==> src/rtl/pd_pkg.sv <==
// Shared types and status codes for the pattern-detect session controller.
// Latency: n/a (declarations only).
// Backpressure: n/a (declarations only).
package pd_pkg;

  // Session FSM states
  typedef enum logic [1:0] {
    PD_IDLE  = 2'b00,
    PD_ARMED = 2'b01,
    PD_DONE  = 2'b10
  } pd_state_t;

  // Session end status codes reported on the status port
  localparam logic [1:0] PD_ST_NONE    = 2'b00;
  localparam logic [1:0] PD_ST_HIT     = 2'b01;
  localparam logic [1:0] PD_ST_TIMEOUT = 2'b10;
  localparam logic [1:0] PD_ST_ABORT   = 2'b11;

endpackage

==> src/rtl/pd_match_core.sv <==
// Serial shift register with fill tracking and a compare against a runtime pattern.
// Latency: match is combinational on the current bit (history registered, newest bit live).
// Backpressure: none; shifts only on x_valid, holds otherwise.
module pd_match_core #(
  parameter int unsigned SEQ_LEN = 8
) (
  input  logic               clk,
  input  logic               reset,
  input  logic               clr,
  input  logic               x_i,
  input  logic               x_valid,
  input  logic [SEQ_LEN-1:0] pat,
  output logic               match
);

  localparam int unsigned FILL_W = $clog2(SEQ_LEN + 1);
  localparam logic [FILL_W-1:0] FILL_FULL = FILL_W'(SEQ_LEN);
  localparam logic [FILL_W-1:0] FILL_PRE  = FILL_W'(SEQ_LEN - 1);
  localparam logic [FILL_W-1:0] FILL_ONE  = FILL_W'(1);

  // Only the SEQ_LEN-1 most recent bits need storage; the newest comes from x_i.
  logic [SEQ_LEN-2:0] sr_q, sr_d;
  logic [FILL_W-1:0]  fill_q, fill_d;
  logic [SEQ_LEN-1:0] window;

  assign window = {sr_q, x_i};

  // A match needs SEQ_LEN valid bits: SEQ_LEN-1 already stored plus the live one.
  assign match = x_valid & ~clr & (fill_q >= FILL_PRE) & (window == pat);

  // Next-state for history and fill level; clear wins over shifting
  always_comb begin
    sr_d   = sr_q;
    fill_d = fill_q;
    if (clr) begin
      sr_d   = '0;
      fill_d = '0;
    end else if (x_valid) begin
      sr_d = window[SEQ_LEN-2:0];
      if (fill_q != FILL_FULL) begin
        fill_d = fill_q + FILL_ONE;
      end
    end
  end

  // History and fill registers
  always_ff @(posedge clk or posedge reset) begin
    if (reset) begin
      sr_q   <= '0;
      fill_q <= '0;
    end else begin
      sr_q   <= sr_d;
      fill_q <= fill_d;
    end
  end

endmodule

==> src/rtl/pd_session_ctrl.sv <==
// Pattern-detect session sequencer: config capture, arm/abort, match and window counting.
// Latency: det_o/match_cnt update one cycle after the matching bit; done pulses the cycle after the end event.
// Backpressure: cfg_ready is high only in IDLE; x_i is never stalled, gaps are expressed by x_valid=0.
module pd_session_ctrl
  import pd_pkg::*;
#(
  parameter int unsigned SEQ_LEN = 8,
  parameter int unsigned CNT_W   = 8,
  parameter int unsigned WIN_W   = 16
) (
  input  logic               clk,
  input  logic               reset,
  input  logic               cfg_valid,
  output logic               cfg_ready,
  input  logic [SEQ_LEN-1:0] cfg_pat,
  input  logic [CNT_W-1:0]   cfg_target,
  input  logic [WIN_W-1:0]   cfg_window,
  input  logic               start,
  input  logic               abort,
  input  logic               x_i,
  input  logic               x_valid,
  output logic               busy,
  output logic               det_o,
  output logic [CNT_W-1:0]   match_cnt,
  output logic               done,
  output logic [1:0]         status
);

  localparam logic [CNT_W-1:0] CNT_ONE = {{(CNT_W-1){1'b0}}, 1'b1};
  localparam logic [WIN_W-1:0] WIN_ONE = {{(WIN_W-1){1'b0}}, 1'b1};

  pd_state_t          state_q, state_d;
  logic [SEQ_LEN-1:0] pat_q, pat_d;
  logic [CNT_W-1:0]   target_q, target_d;
  logic [WIN_W-1:0]   window_q, window_d;
  logic [WIN_W-1:0]   win_cnt_q, win_cnt_d;
  logic [CNT_W-1:0]   match_cnt_q, match_cnt_d;
  logic               det_q, det_d;
  logic               done_q, done_d;
  logic [1:0]         status_q, status_d;

  logic               idle, armed;
  logic               cfg_acc, start_acc;
  logic               bit_vld, match;
  logic               abort_evt, hit_evt, to_evt, end_evt, count_match;
  logic [CNT_W-1:0]   cnt_inc;
  logic [WIN_W-1:0]   win_inc;

  assign idle  = (state_q == PD_IDLE);
  assign armed = (state_q == PD_ARMED);

  assign cfg_ready = idle;
  assign busy      = ~idle;
  assign det_o     = det_q;
  assign match_cnt = match_cnt_q;
  assign done      = done_q;
  assign status    = status_q;

  assign cfg_acc   = cfg_valid & idle;
  assign start_acc = start & idle;
  assign bit_vld   = x_valid & armed;

  // The core is only read in ARMED, by which point a same-cycle cfg+start
  // has already landed in pat_q, so the fresh pattern is used without a mux.
  pd_match_core #(
    .SEQ_LEN (SEQ_LEN)
  ) u_match_core (
    .clk     (clk),
    .reset   (reset),
    .clr     (start_acc),
    .x_i     (x_i),
    .x_valid (bit_vld),
    .pat     (pat_q),
    .match   (match)
  );

  assign cnt_inc = match_cnt_q + CNT_ONE;
  assign win_inc = win_cnt_q + WIN_ONE;

  // A zero target finishes immediately; otherwise the session ends on the
  // match that brings the count up to target, so match_cnt never wraps.
  assign abort_evt   = armed & abort;
  assign hit_evt     = armed & ((target_q == '0) | (match & (cnt_inc == target_q)));
  assign to_evt      = bit_vld & (window_q != '0) & (win_inc == window_q);
  assign end_evt     = abort_evt | hit_evt | to_evt;
  assign count_match = match & ~abort_evt & (target_q != '0);

  // Next-state: config capture, FSM, counters and registered outputs
  always_comb begin
    state_d     = state_q;
    pat_d       = pat_q;
    target_d    = target_q;
    window_d    = window_q;
    win_cnt_d   = win_cnt_q;
    match_cnt_d = match_cnt_q;
    status_d    = status_q;
    det_d       = 1'b0;
    done_d      = 1'b0;

    if (cfg_acc) begin
      pat_d    = cfg_pat;
      target_d = cfg_target;
      window_d = cfg_window;
    end

    case (state_q)
      PD_IDLE: begin
        if (start) begin
          state_d     = PD_ARMED;
          win_cnt_d   = '0;
          match_cnt_d = '0;
          status_d    = PD_ST_NONE;
        end
      end
      PD_ARMED: begin
        if (bit_vld) begin
          win_cnt_d = win_inc;
        end
        if (count_match) begin
          det_d       = 1'b1;
          match_cnt_d = cnt_inc;
        end
        if (abort_evt) begin
          status_d = PD_ST_ABORT;
        end else if (hit_evt) begin
          status_d = PD_ST_HIT;
        end else if (to_evt) begin
          status_d = PD_ST_TIMEOUT;
        end
        if (end_evt) begin
          state_d = PD_DONE;
          done_d  = 1'b1;
        end
      end
      PD_DONE: begin
        state_d = PD_IDLE;
      end
      default: begin
        state_d = PD_IDLE;
      end
    endcase
  end

  // State, config and output registers
  always_ff @(posedge clk or posedge reset) begin
    if (reset) begin
      state_q     <= PD_IDLE;
      pat_q       <= '0;
      target_q    <= '0;
      window_q    <= '0;
      win_cnt_q   <= '0;
      match_cnt_q <= '0;
      det_q       <= 1'b0;
      done_q      <= 1'b0;
      status_q    <= PD_ST_NONE;
    end else begin
      state_q     <= state_d;
      pat_q       <= pat_d;
      target_q    <= target_d;
      window_q    <= window_d;
      win_cnt_q   <= win_cnt_d;
      match_cnt_q <= match_cnt_d;
      det_q       <= det_d;
      done_q      <= done_d;
      status_q    <= status_d;
    end
  end

endmodule

==> config.mk <==
export PLATFORM = asap7
export DESIGN_NAME = pd_session_ctrl
export DESIGN_NICKNAME = d
export VERILOG_FILES = /design/src/rtl/pd_pkg.sv /design/src/rtl/pd_match_core.sv /design/src/rtl/pd_session_ctrl.sv
export SDC_FILE = /design/constraint.sdc
export NUM_CORES = 1
export LEC_CHECK = 0
export ABC_AREA = 0
export ABC_CLOCK_PERIOD_IN_PS = 730
export BUFFER_PORTS_ARGS = -buffer_cell BUFx4_ASAP7_75t_R
export CAP_MARGIN = 20
export CORE_MARGIN = 2.5
export CORE_UTILIZATION = 59
export CORNER = BC
export CTS_BUF_LIST = BUFx4_ASAP7_75t_R
export DETAILED_ROUTE_END_ITERATION = 10
export PLACE_DENSITY = 0.85
export SYNTH_ARGS = -nofsm -noshare
export SYNTH_HDL_FRONTEND = slang
export SYNTH_SLANG_ARGS = --single-unit
==> constraint.sdc <==
# times in ps, capacitances in fF
create_clock -name clk -period 730 [get_ports clk]
set_clock_uncertainty 15 [all_clocks]
set_input_delay 36.5 -clock clk [delete_from_list [all_inputs] [get_ports clk]]
set_output_delay 36.5 -clock clk [all_outputs]
set_load 10 [all_outputs]
Word level (Yosys, flattened, before mapping)
Cells that the tools add are included.
{"block": "totals", "ff_bits": 73, "input_bits": 39, "out_inout_bits": 14, "wordCells": 79}
{"block": "classes", "addsub": 3, "magnitude_cmp": 1, "eq_ne": 10, "mux": 23, "bitwise_logic": 19, "n_reduce_logical": 12}
{"operator": "$mux 16", "count": 2}
{"operator": "$pmux 16 s2", "count": 1}
{"operator": "$add 16x1->16 const B", "count": 1}
{"operator": "$eq 16x16->1", "count": 1}
{"operator": "$eq 8x8->1", "count": 2}
{"operator": "$mux 8", "count": 2}
{"operator": "$pmux 8 s2", "count": 1}
{"operator": "$reduce_bool 16->1", "count": 1}
{"operator": "$mux 7", "count": 2}
{"operator": "$and 1x1->1", "count": 13}
{"operator": "$mux 2", "count": 6}
{"operator": "$mux 4", "count": 3}
{"operator": "$reduce_and 3->1", "count": 3}
{"operator": "$add 8x1->8 const B", "count": 1}
{"operator": "$logic_not 8->1", "count": 1}
{"operator": "$pmux 2 s2", "count": 2}
{"operator": "$reduce_bool 8->1", "count": 1}
{"operator": "$ne 2x1->1 const B", "count": 3}
{"operator": "$reduce_bool 2->1", "count": 3}
{"operator": "$add 4x1->4 const B", "count": 1}
{"operator": "$ge 4x3->1 const B", "count": 1}
{"operator": "$mux 1", "count": 4}
{"operator": "$ne 4x1->1 const B", "count": 1}
{"operator": "$ne 4x4->1 const B", "count": 1}
{"operator": "6 further kinds", "count": 11}

Logic depth before layout (Yosys ltp)
Gate-level depths: netlist (run 1).
{"block": "depth", "ltp_word": 13, "ltp_mapped": 11, "depth_no_buf": 8}

Hierarchy
A second synthesis (run 1) with hierarchy kept.
{"block": "unflattened", "hier_cells": 440, "hier_area_um2": 64.094}
{"module": "pd_session_ctrl", "n_inst": 1, "cells_each": 377, "area_per_inst_um2": 54.471, "seq_area_each_um2": 23.503}
{"module": "pd_match_core", "n_inst": 1, "cells_each": 63, "area_per_inst_um2": 9.623, "seq_area_each_um2": 4.170}

Worst setup path after synthesis (run 1)
No wires, ideal clock.
{"block": "synth_timing", "kind": "reg2reg", "start": "register win_cnt_q[2]", "end": "register status_q[1], in the netlist status[1]", "setup_time_ps": 15.4, "arrival_ps": 268.3, "required_ps": 699.6, "path_slack_ps": 431.3, "path_stages_with_launch": 11, "n_path_buf": 2, "period_less_slack_ps": 298.7, "path_cell_list": "DFFASRHQNx1 -> OR5x1 -> BUFx6f -> OR4x1 -> BUFx6f -> OA21x2 -> OR4x1 -> OR4x1 -> OA31x2 -> OR2x2 -> OAI22x1"}
{"block": "synth_via", "elab_chain_len": 5}
{"element": "start: declaration", "line_no": "pd_session_ctrl.sv:36", "source": "logic [WIN_W-1:0] win_cnt_q, win_cnt_d;"}
{"element": "start signal: assignment", "line_no": "pd_session_ctrl.sv:161", "source": "win_cnt_q <= win_cnt_d;"}
{"element": "$add 16x1->16", "line_no": "pd_session_ctrl.sv:78", "source": "assign win_inc = win_cnt_q + WIN_ONE;"}
{"element": "$eq 16x16->1", "line_no": "pd_session_ctrl.sv:84", "source": "assign to_evt = bit_vld & (window_q != '0) & (win_inc == window_q);"}
{"element": "$and 1x1->1", "line_no": "pd_session_ctrl.sv:84"}
{"element": "$ne 4x1->1 (no source line)"}
{"element": "$reduce_and 3->1 (no source line)"}
{"element": "end signal: assignment", "line_no": "pd_session_ctrl.sv:165", "source": "status_q <= status_d;"}
{"element": "end: declaration", "line_no": "pd_session_ctrl.sv:40", "source": "logic [1:0] status_q, status_d;"}
No other way between the ends.
A chain may end at the register's enable or synchronous reset.

Final worst setup path (run 1)
{"block": "layout_timing", "start": "register win_cnt_q[0]", "end": "register status_q[1], in the netlist status[1]"}
Same word-level chain as after synthesis.

==> results of run 1 <==
==> registers in the layout (all words and copies together), names as in the netlist <==
| signal | count |
|---|---|
| status | 2 |
| state_q | 2 |
| target_q | 8 |
| pat_q | 8 |
| done | 1 |
| u_match_core.fill_q | 4 |
| window_q | 16 |
| win_cnt_q | 16 |
| match_cnt | 8 |
| det_o | 1 |
| u_match_core.sr_q | 7 |
==> worst reg2reg max path: stages, from the launching register on <==
cell and delay (ps):
DFFASRHQNx1 69, OR5x1 58, OR4x1 50, OA21x2 25
OR4x1 24, OR4x1 29, OA31x2 21, OR2x2 21
OAI22x1 11
==> power groups by stage <==
stage	clock [mW]	sequential, mW	combinational [mW]
after floorplan	0	0.239	0.259
after global placement	0	0.257	0.267
after detailed placement	0	0.257	0.271
after CTS	0.0902	0.254	0.276
after global routing	0.0946	0.258	0.288
final	0.0900	0.254	0.277
==> logic make-up after synthesis <==
| family | Yosys count |
|---|---|
| AO/OA/AOI/OAI | 120 |
| adder cells (fa/ha/maj) | 1 |
| buffers and inverters | 62 |
| AND/OR/NAND/NOR | 132 |
| other | 1 |
| flip-flops | 73 |
| XOR/XNOR | 39 |
==> Yosys cell counts (all sizes together), types with 7 or more instances <==
cell / count / area share, %
OR2: 7 / 0.97
AO21: 34 / 4.7
DFFASRHQN: 73 / 44
OR3: 15 / 2.2
AND3: 13 / 1.8
OA211: 8 / 1.5
AND4: 7 / 1.1
XOR2: 23 / 5.8
OR5: 10 / 1.8
OAI21: 15 / 2.8
NOR2: 15 / 2.1
INV: 34 / 2.4
OAI22: 7 / 1.6
OR4: 11 / 1.8
BUF: 28 / 3.8
NAND2: 44 / 6.1
OA21: 49 / 7.9
XNOR2: 16 / 4.1
==> routing by layer <==
metal  routed length (µm)  vias up  track usage [%]
M3                    618      273             12.7
M1                      -     1687                -
M2                    443     2437             14.1
M5                     64        0             2.34
M6                      0        0                0
M7                      0        -                0
M4                    126       47             2.10
==> stage by stage <==
stage / hold slack [ps] / utilization, % / std cells
floorplan: 22.3 / - / 500
global placement: 23.7 / 69.7 / 598
detailed placement: 25.3 / 69.7 / 598
CTS: 1.26 / 73.5 / 648
global route: 1.28 / 73.9 / 650
finish: 1.59 / 73.9 / 650
==> layout make-up <==
| class | count | area, µm² |
|---|---|---|
| Timing Repair Buffer | 88 | 8.18 |
| Tap cell | 74 | 2.16 |
| Clock inverter | 5 | 0.292 |
| Inverter | 34 | 1.50 |
| Fill cell | 504 | 26.8 |
| Multi-Input combinational cell | 292 | 31.6 |
| Sequential cell | 73 | 27.7 |
| Tie cell | 73 | 3.19 |
| Clock buffer | 11 | 1.12 |
==> timing repair <==
action	in CTS	in global routing
hold endpoints to repair	34	4
hold buffers	34	1
setup buffers	0	0
==> final timing paths <==
check                                    startpoint                        to  slack, ps  cells after the start
setup / recovery           win_cnt_q[0]$_DFFE_PP0P_     status[1]$_DFFE_PP0P_        394                      8
hold / removal                                start     status[1]$_DFFE_PP0P_          2                      4
setup reg to reg           win_cnt_q[0]$_DFFE_PP0P_     status[1]$_DFFE_PP0P_        394                      8
hold reg to reg               status[1]$_DFFE_PP0P_     status[1]$_DFFE_PP0P_         25                      1
max in group asynchronous                     reset   window_q[2]$_DFFE_PP0P_        612                      4
min in group asynchronous                     reset  match_cnt[5]$_DFFE_PP0P_          7                      3
==> results by group, run 1 <==
Place
  • Area after DPL: 71.4 µm²
  • Dpl ws: 400 ps
  • RePlAce Congestion: 0.547
  • DP HPWL: roughly 910 µm
  • Buffers on Ports: 52

Routing
  • DR iter-0 viols: 127
  • DRT Wirelength: 1250 µm
  • DR vias: roughly 4,400
  • Avg WL per Cell: 1.93 µm
  • Number of remaining DRC errors: 0
  • Vias per inst: ~7
  • Router iterations before antenna repair: 4
  • Detail Route Antenna Nets: 0

Die
  • Die H: 15.3 µm
  • Die area: 235 µm²
  • Core Area: 102 µm²
  • Placement Rows: 37
  • IO Pins: 53
  • Die X: 15.3 µm
  • Initial Util: 61.6%

Synth
  • Adder-Cell Fraction of Synth Area: 0.208%
  • Main combinational cell family by area after synthesis: compound AO/OA/AOI/OAI gates
  • Fraction of the mapped netlist area in compound gates: 20.1%
  • XOR/XNOR share of the synthesized area: 9.91%
  • Top FF cell, synth: DFFASRHQNx1
  • Sequential area share after synthesis: around 44%
  • Mapped cell area: 63.1 µm²
  • Post-Syn Area per Cell: 0.147 µm²
  • Post-synth ARST share: 100%
  • Cell count after synthesis: ~430
  • Cell variety after synth: 31
  • Warnings from Yosys: 1
  • Count of state elements after synthesis: between 70 and 80
  • Simple-gate share of the synthesized area: a little under 20%

Setup path
  • Crit. End Element: register
  • Crit-path max FO: 10
  • Max stage delay on crit path: 69 ps
  • Crit-path leading delay family: simple AND/OR/NAND/NOR gates
  • CP bufs+invs: 0
  • Critical path required time: 748 ps
  • Worst Path Arrival: 354 ps
  • Crit path launch type: register
  • Critical path class: reg2reg
  • CP most frequent cell: OR4x1
  • CP max stage cell: DFFASRHQNx1
  • Cells along the critical path: OR5x1 -> OR4x1 -> OA21x2 -> OR4x1 -> OR4x1 -> OA31x2 -> OR2x2 -> OAI22x1

Timing
  • Worst slew margin: 31.5%
  • Final count of pins violating max slew: 0
  • Worst-margin pin slew: 219 ps
  • Unrepaired setup endpoints after global routing: no
  • Final Hold Viols: 0
  • Min cycle time layout: 336 ps
  • Fmax: 2980 MHz
  • Setup_tns: 0 ps
  • Tcrit/Tclk final: 46.0%
  • Count of final setup violators: 0
  • Setup WS post-layout: 394 ps

Global routing
  • GRT overflow: 0
  • Gr usage total: 6.39%
  • Pin count of the biggest net entering global routing: 74
  • First-pass GRT wire length: slightly below 2000 µm
  • Vias in the first global route: 4,013

CTS
  • Clk Latency, worst-skew pair: 47 ps
  • CTS tree: built
  • Post-cts resize count: 0
  • Clk buf depth: 2
  • Num CTS Buffers: 9
  • CTS Sinks: 73
  • H-tree depth: 3
  • Clk slew on worst S/H paths: 17 ps
  • Clock root buffer: BUFx4

Power
  • Clock power frac: 14.5%
  • Psw: 230 µW
  • Pwr/cell area: 8210 nW/µm²
  • LEAKAGE: 38.6 nW
  • Power share of the combinational group: 44.6%
  • Cell Int Power: 391 µW
  • Sw Share: 37.1%
  • Worst vdd ir: 2740 µV
  • Sequential power share: 40.9%
  • Final Total Pwr: 621 µW

Layout
  • ANT cells: 0
  • Synthesis-to-layout area growth: 19.9%
  • Final Instance Area: between 70 and 80 µm²
  • Most frequent cells in the layout: DFFASRHQNx1, TIEHIx1, BUFx4, OA21x2, NAND2x1
  • Nets@finish: 610
  • Share of post-route cells with drive strength above 1: 37.8%

Status
  • Status: complete, no violations

Worst hold path
  • Hold WC Path Type: in2reg

Run
  • Max-cap viol count: 0
No activity file was read; power rests on OpenSTA's default activity.
==> inputs of run 2 (changes only) <==
--- a/config.mk
+++ b/config.mk
@@ -5,16 +5,16 @@
 export SDC_FILE = /design/constraint.sdc
 export NUM_CORES = 1
 export LEC_CHECK = 0
-export ABC_AREA = 0
-export ABC_CLOCK_PERIOD_IN_PS = 730
+export ABC_AREA = 1
+export ABC_CLOCK_PERIOD_IN_PS = 300
 export BUFFER_PORTS_ARGS = -buffer_cell BUFx4_ASAP7_75t_R
 export CAP_MARGIN = 20
 export CORE_MARGIN = 2.5
-export CORE_UTILIZATION = 59
+export CORE_UTILIZATION = 55
 export CORNER = BC
 export CTS_BUF_LIST = BUFx4_ASAP7_75t_R
 export DETAILED_ROUTE_END_ITERATION = 10
-export PLACE_DENSITY = 0.85
+export PLACE_DENSITY = 0.83
 export SYNTH_ARGS = -nofsm -noshare
 export SYNTH_HDL_FRONTEND = slang
 export SYNTH_SLANG_ARGS = --single-unit
==> constraint.sdc (replaced) <==
# times in ps, capacitances in fF
create_clock -name clk -period 300 [get_ports clk]
set_clock_uncertainty 15 [all_clocks]
set_input_delay 15 -clock clk [delete_from_list [all_inputs] [get_ports clk]]
set_output_delay 15 -clock clk [all_outputs]
set_load 10 [all_outputs]
==> run 2 against run 1 <==
Via count increased by 20%. Clock power grew to 2.6 times the previous value. Global-route usage grew 0.88 points. Sequential share of layout area is 5.4 points lower. Total power grew to 2.7 times the previous value. Final cell count up 27%. Sequential power is 120% higher. Worst hold slack gained 2.2 ps. Area after synthesis increased by 9.1%. Combinational power grew to 3.2 times the previous value. Critical path depth up 6. Critical endpoint is now status[0]$_DFFE_PP0P_. Highest routed layer unchanged.
==> results by group, run 2 <==
Synth
  • Cell count after synthesis: 500 (was 428)
  • Top FF cell, synth: DFFASRHQNx1 (unchanged)
  • Cell variety after synth: 33 (was 31)
  • Sequential area share after synthesis: 40.2% (was 43.8%)
  • Post-Syn Area per Cell: 0.138 µm² (was 0.147 µm²)
  • Largest cells by area after synthesis: DFFASRHQNx1, NAND2x1, NOR2x1 (was DFFASRHQNx1, OA21x2, NAND2x1)
  • Commonest cells post-synth: INVx1, DFFASRHQNx1, NAND2x1 (was DFFASRHQNx1, OA21x2, NAND2x1)
  • Post-synth ARST share: 100% (unchanged)
  • Synth top area share: 40.2% (was 43.8%)
  • Area leader, netlist: DFFASRHQNx1 (unchanged)
  • Mapped cell area: 68.9 µm² (was 63.1 µm²)
  • Count leader, synth: INVx1 (was DFFASRHQNx1)
  • Warnings from Yosys: 1 (unchanged)
  • Count of state elements after synthesis: 73 (unchanged)

CTS
  • Num CTS Buffers: 9 (unchanged)
  • H-tree depth: 3 (unchanged)
  • CTS Sinks: 73 (unchanged)
  • CTS tree: built (unchanged)
  • Clock root buffer: BUFx4 (unchanged)
  • Clk slew on worst S/H paths: 19 ps (was 17 ps)
  • Clk Latency, worst-skew pair: 48 ps (was 47 ps)
  • Post-cts resize count: 0 (unchanged)
  • Clk buf depth: 2 (unchanged)

Timing
  • Tcrit/Tclk final: 97.2% (was 46.0%)
  • Worst hold slack: 3.79 ps (was 1.59 ps)
  • Worst slew margin: 53.7% (was 31.5%)
  • Final count of pins violating max slew: 0 (unchanged)
  • Fmax: 3430 MHz (was 2980 MHz)
  • Count of final setup violators: 0 (unchanged)
  • Setup WS post-layout: 8.36 ps (was 394 ps)
  • Min cycle time layout: 292 ps (was 336 ps)
  • Worst-margin pin slew: 148 ps (was 219 ps)
  • Final Hold Viols: 0 (unchanged)

Layout
  • ANT cells: 0 (unchanged)
  • Largest regs: win_cnt_q: 16 flops, window_q: 16 flops (unchanged)
  • Share of post-route cells with drive strength above 1: 35.4% (was 37.8%)
  • Most frequent cells in the layout: BUFx2, INVx1, DFFASRHQNx1, TIEHIx1, NAND2x1 (was DFFASRHQNx1, TIEHIx1, BUFx4, OA21x2, NAND2x1)
  • Number of fill cells: 516 (was 504)
  • Register area: 27.7 µm² (unchanged)
  • Multi-input combinational cell area: 35.6 µm² (was 31.6 µm²)
  • Most common cell after layout, fill and taps aside: BUFx2
  • Synthesis-to-layout area growth: 29.0% (was 19.9%)
  • Nets@finish: 779 (was 610)

Setup path
  • Critical path class: reg2reg (unchanged)
  • Max stage delay on crit path: 56 ps (was 69 ps)
  • Cells along the critical path: NOR2x1 -> NAND2x1 -> INVx1 -> NAND2x1 -> NAND2x1 -> XOR2x2 -> NAND2x1 -> NOR2x1 -> NAND2x2 -> NOR2x2 -> NAND2x2 -> AOI21x1 -> OAI21x1 -> BUFx2 (was OR5x1 -> OR4x1 -> OA21x2 -> OR4x1 -> OR4x1 -> OA31x2 -> OR2x2 -> OAI22x1)
  • Crit path launch type: register (unchanged)
  • CP most frequent cell: NAND2x1 (was OR4x1)
  • Crit. End Element: register (unchanged)
  • Critical path required time: 320 ps (was 748 ps)
  • Worst Path Arrival: 312 ps (was 354 ps)
  • Crit-path max FO: 5 (was 10)
  • Crit-path leading delay family: simple AND/OR/NAND/NOR gates (unchanged)
  • CP max stage cell: DFFASRHQNx1 (unchanged)
  • CP bufs+invs: 2 (was 0)

Global routing
  • GRT overflow: 0 (unchanged)
  • Pin count of the biggest net entering global routing: 43 (was 74)
  • Gr usage total: 7.27% (was 6.39%)
  • Vias in the first global route: 4,994 (was 4,013)
  • First-pass GRT wire length: 2500 µm (was 1970 µm)

Worst hold path
  • Hold WC Path Type: in2reg (unchanged)

Routing
  • Avg WL per Cell: 1.87 µm (was 1.93 µm)
  • DR vias: 5,328 (was 4,444)
  • Number of remaining DRC errors: 0 (unchanged)
  • DR iter-0 viols: 178 (was 127)
  • Vias per inst: 6.46 (was 6.84)
  • DRT Wirelength: 1550 µm (was 1250 µm)
  • Detail Route Antenna Nets: 0 (unchanged)
  • Router iterations before antenna repair: 4 (unchanged)

Power
  • LEAKAGE: 45.5 nW (was 38.6 nW)
  • Final Total Pwr: 1.69 mW (was 621 µW)
  • Worst vdd ir: 11,700 µV (was 2740 µV)
  • Pwr/cell area: 19,000 nW/µm² (was 8210 nW/µm²)

Place
  • Buffers on Ports: 52 (unchanged)
  • Dpl ws: 21.7 ps (was 400 ps)
  • RePlAce Congestion: 0.544 (was 0.547)
  • DP HPWL: 1050 µm (was 906 µm)

Die
  • IO Pins: 53 (unchanged)
  • Core Area: 120 µm² (was 102 µm²)
  • Initial Util: 57.3% (was 61.6%)
  • Die X: 16.2 µm (was 15.3 µm)
  • Die H: 16.2 µm (was 15.3 µm)
  • Placement Rows: 40 (was 37)
  • Die area: 262 µm² (was 235 µm²)

Status
  • Status: complete, no violations (unchanged)

Run
  • Max-cap viol count: 0 (unchanged)
-- run 2: changes by cell type in the layout (fill, tap and decap cells not counted), sizes merged, moves of 12 or more --
cell	before	now
AO32	2	14
BUF	99	184
INV	39	95
NAND2	44	68
NAND3	0	15
NOR2	15	57
OA21	49	17
OR3	15	0
-- run 2: where the power goes --
group          switching (mW)  internal, mW
sequential              0.112         0.451
clock                   0.145        0.0851
combinational           0.475         0.424
-- run 2: final cells by class --
type	count	area share, %
Clock buffer	9	1.03
Tie cell	73	3.59
Multi-Input combinational cell	320	40.0
Tap cell	80	2.63
Clock inverter	7	0.640
Timing Repair Buffer	175	16.4
Sequential cell	73	31.2
Inverter	88	4.50
-- run 2: metal layers --
| metal | wire (µm) | global-route usage [%] |
|---|---|---|
| M2 | 499 | 15.0 |
| M3 | 801 | 15.8 |
| M4 | 197 | 2.41 |
| M5 | 47 | 1.94 |
| M6 | 0 | 0 |
| M7 | 0 | 0 |
-- run 2: logic make-up after synthesis --
logic type                count (synthesis)  synth area share [%]
AOI/OAI and AO/OA                       102                  16.1
and+or+nand+nor                         185                  27.7
xor gates and xnor gates                 33                  7.77
DFF                                      73                  40.2
other                                     1                0.0635
buffers and inverters                   106                  8.13
-- run 2: worst paths after layout --
kind                                          start                         to  slack [ps]  cells past startpoint
setup reg to reg           win_cnt_q[5]$_DFFE_PP0P_      status[0]$_DFFE_PP0P_           8                     14
hold / removal                            cfg_valid    target_q[1]$_DFFE_PP0P_           4                      4
setup / recovery           win_cnt_q[5]$_DFFE_PP0P_      status[0]$_DFFE_PP0P_           8                     14
max in group asynchronous                     reset  win_cnt_q[14]$_DFFE_PP0P_         185                      5
min in group asynchronous                     reset       pat_q[0]$_DFFE_PP0P_           8                      4
hold reg to reg            match_cnt[5]$_DFFE_PP0P_   match_cnt[5]$_DFFE_PP0P_          23                      1
-- run 2: timing repair --
action | in CTS | in global routing
endpoints found under the hold margin | 85 | 0
endpoints found under the setup margin | 0 | 1
setup buffers | 0 | 2
hold buffers | 110 | 0
-- run 2: tightest hold or removal path: cells and delay by family --
family                 cells  cell delay [ps]
AOI/OAI and AO/OA          1               12
and+or+nand+nor            1               16
buffers and inverters      2               35
-- run 2: stage by stage --
| stage | TNS [ps] | util, % | instance area [µm²] | std cells |
|---|---|---|---|---|
| final | 0 | 73.9 | 88.8 | 825 |
| after global placement | 0 | 65.9 | 79.2 | 697 |
| after floorplan | 0 | - | 72.0 | 572 |
| after global routing | -0.530 | 73.9 | 88.8 | 825 |
| after detailed placement | 0 | 65.9 | 79.2 | 697 |
| after CTS | 0 | 73.8 | 88.7 | 823 |
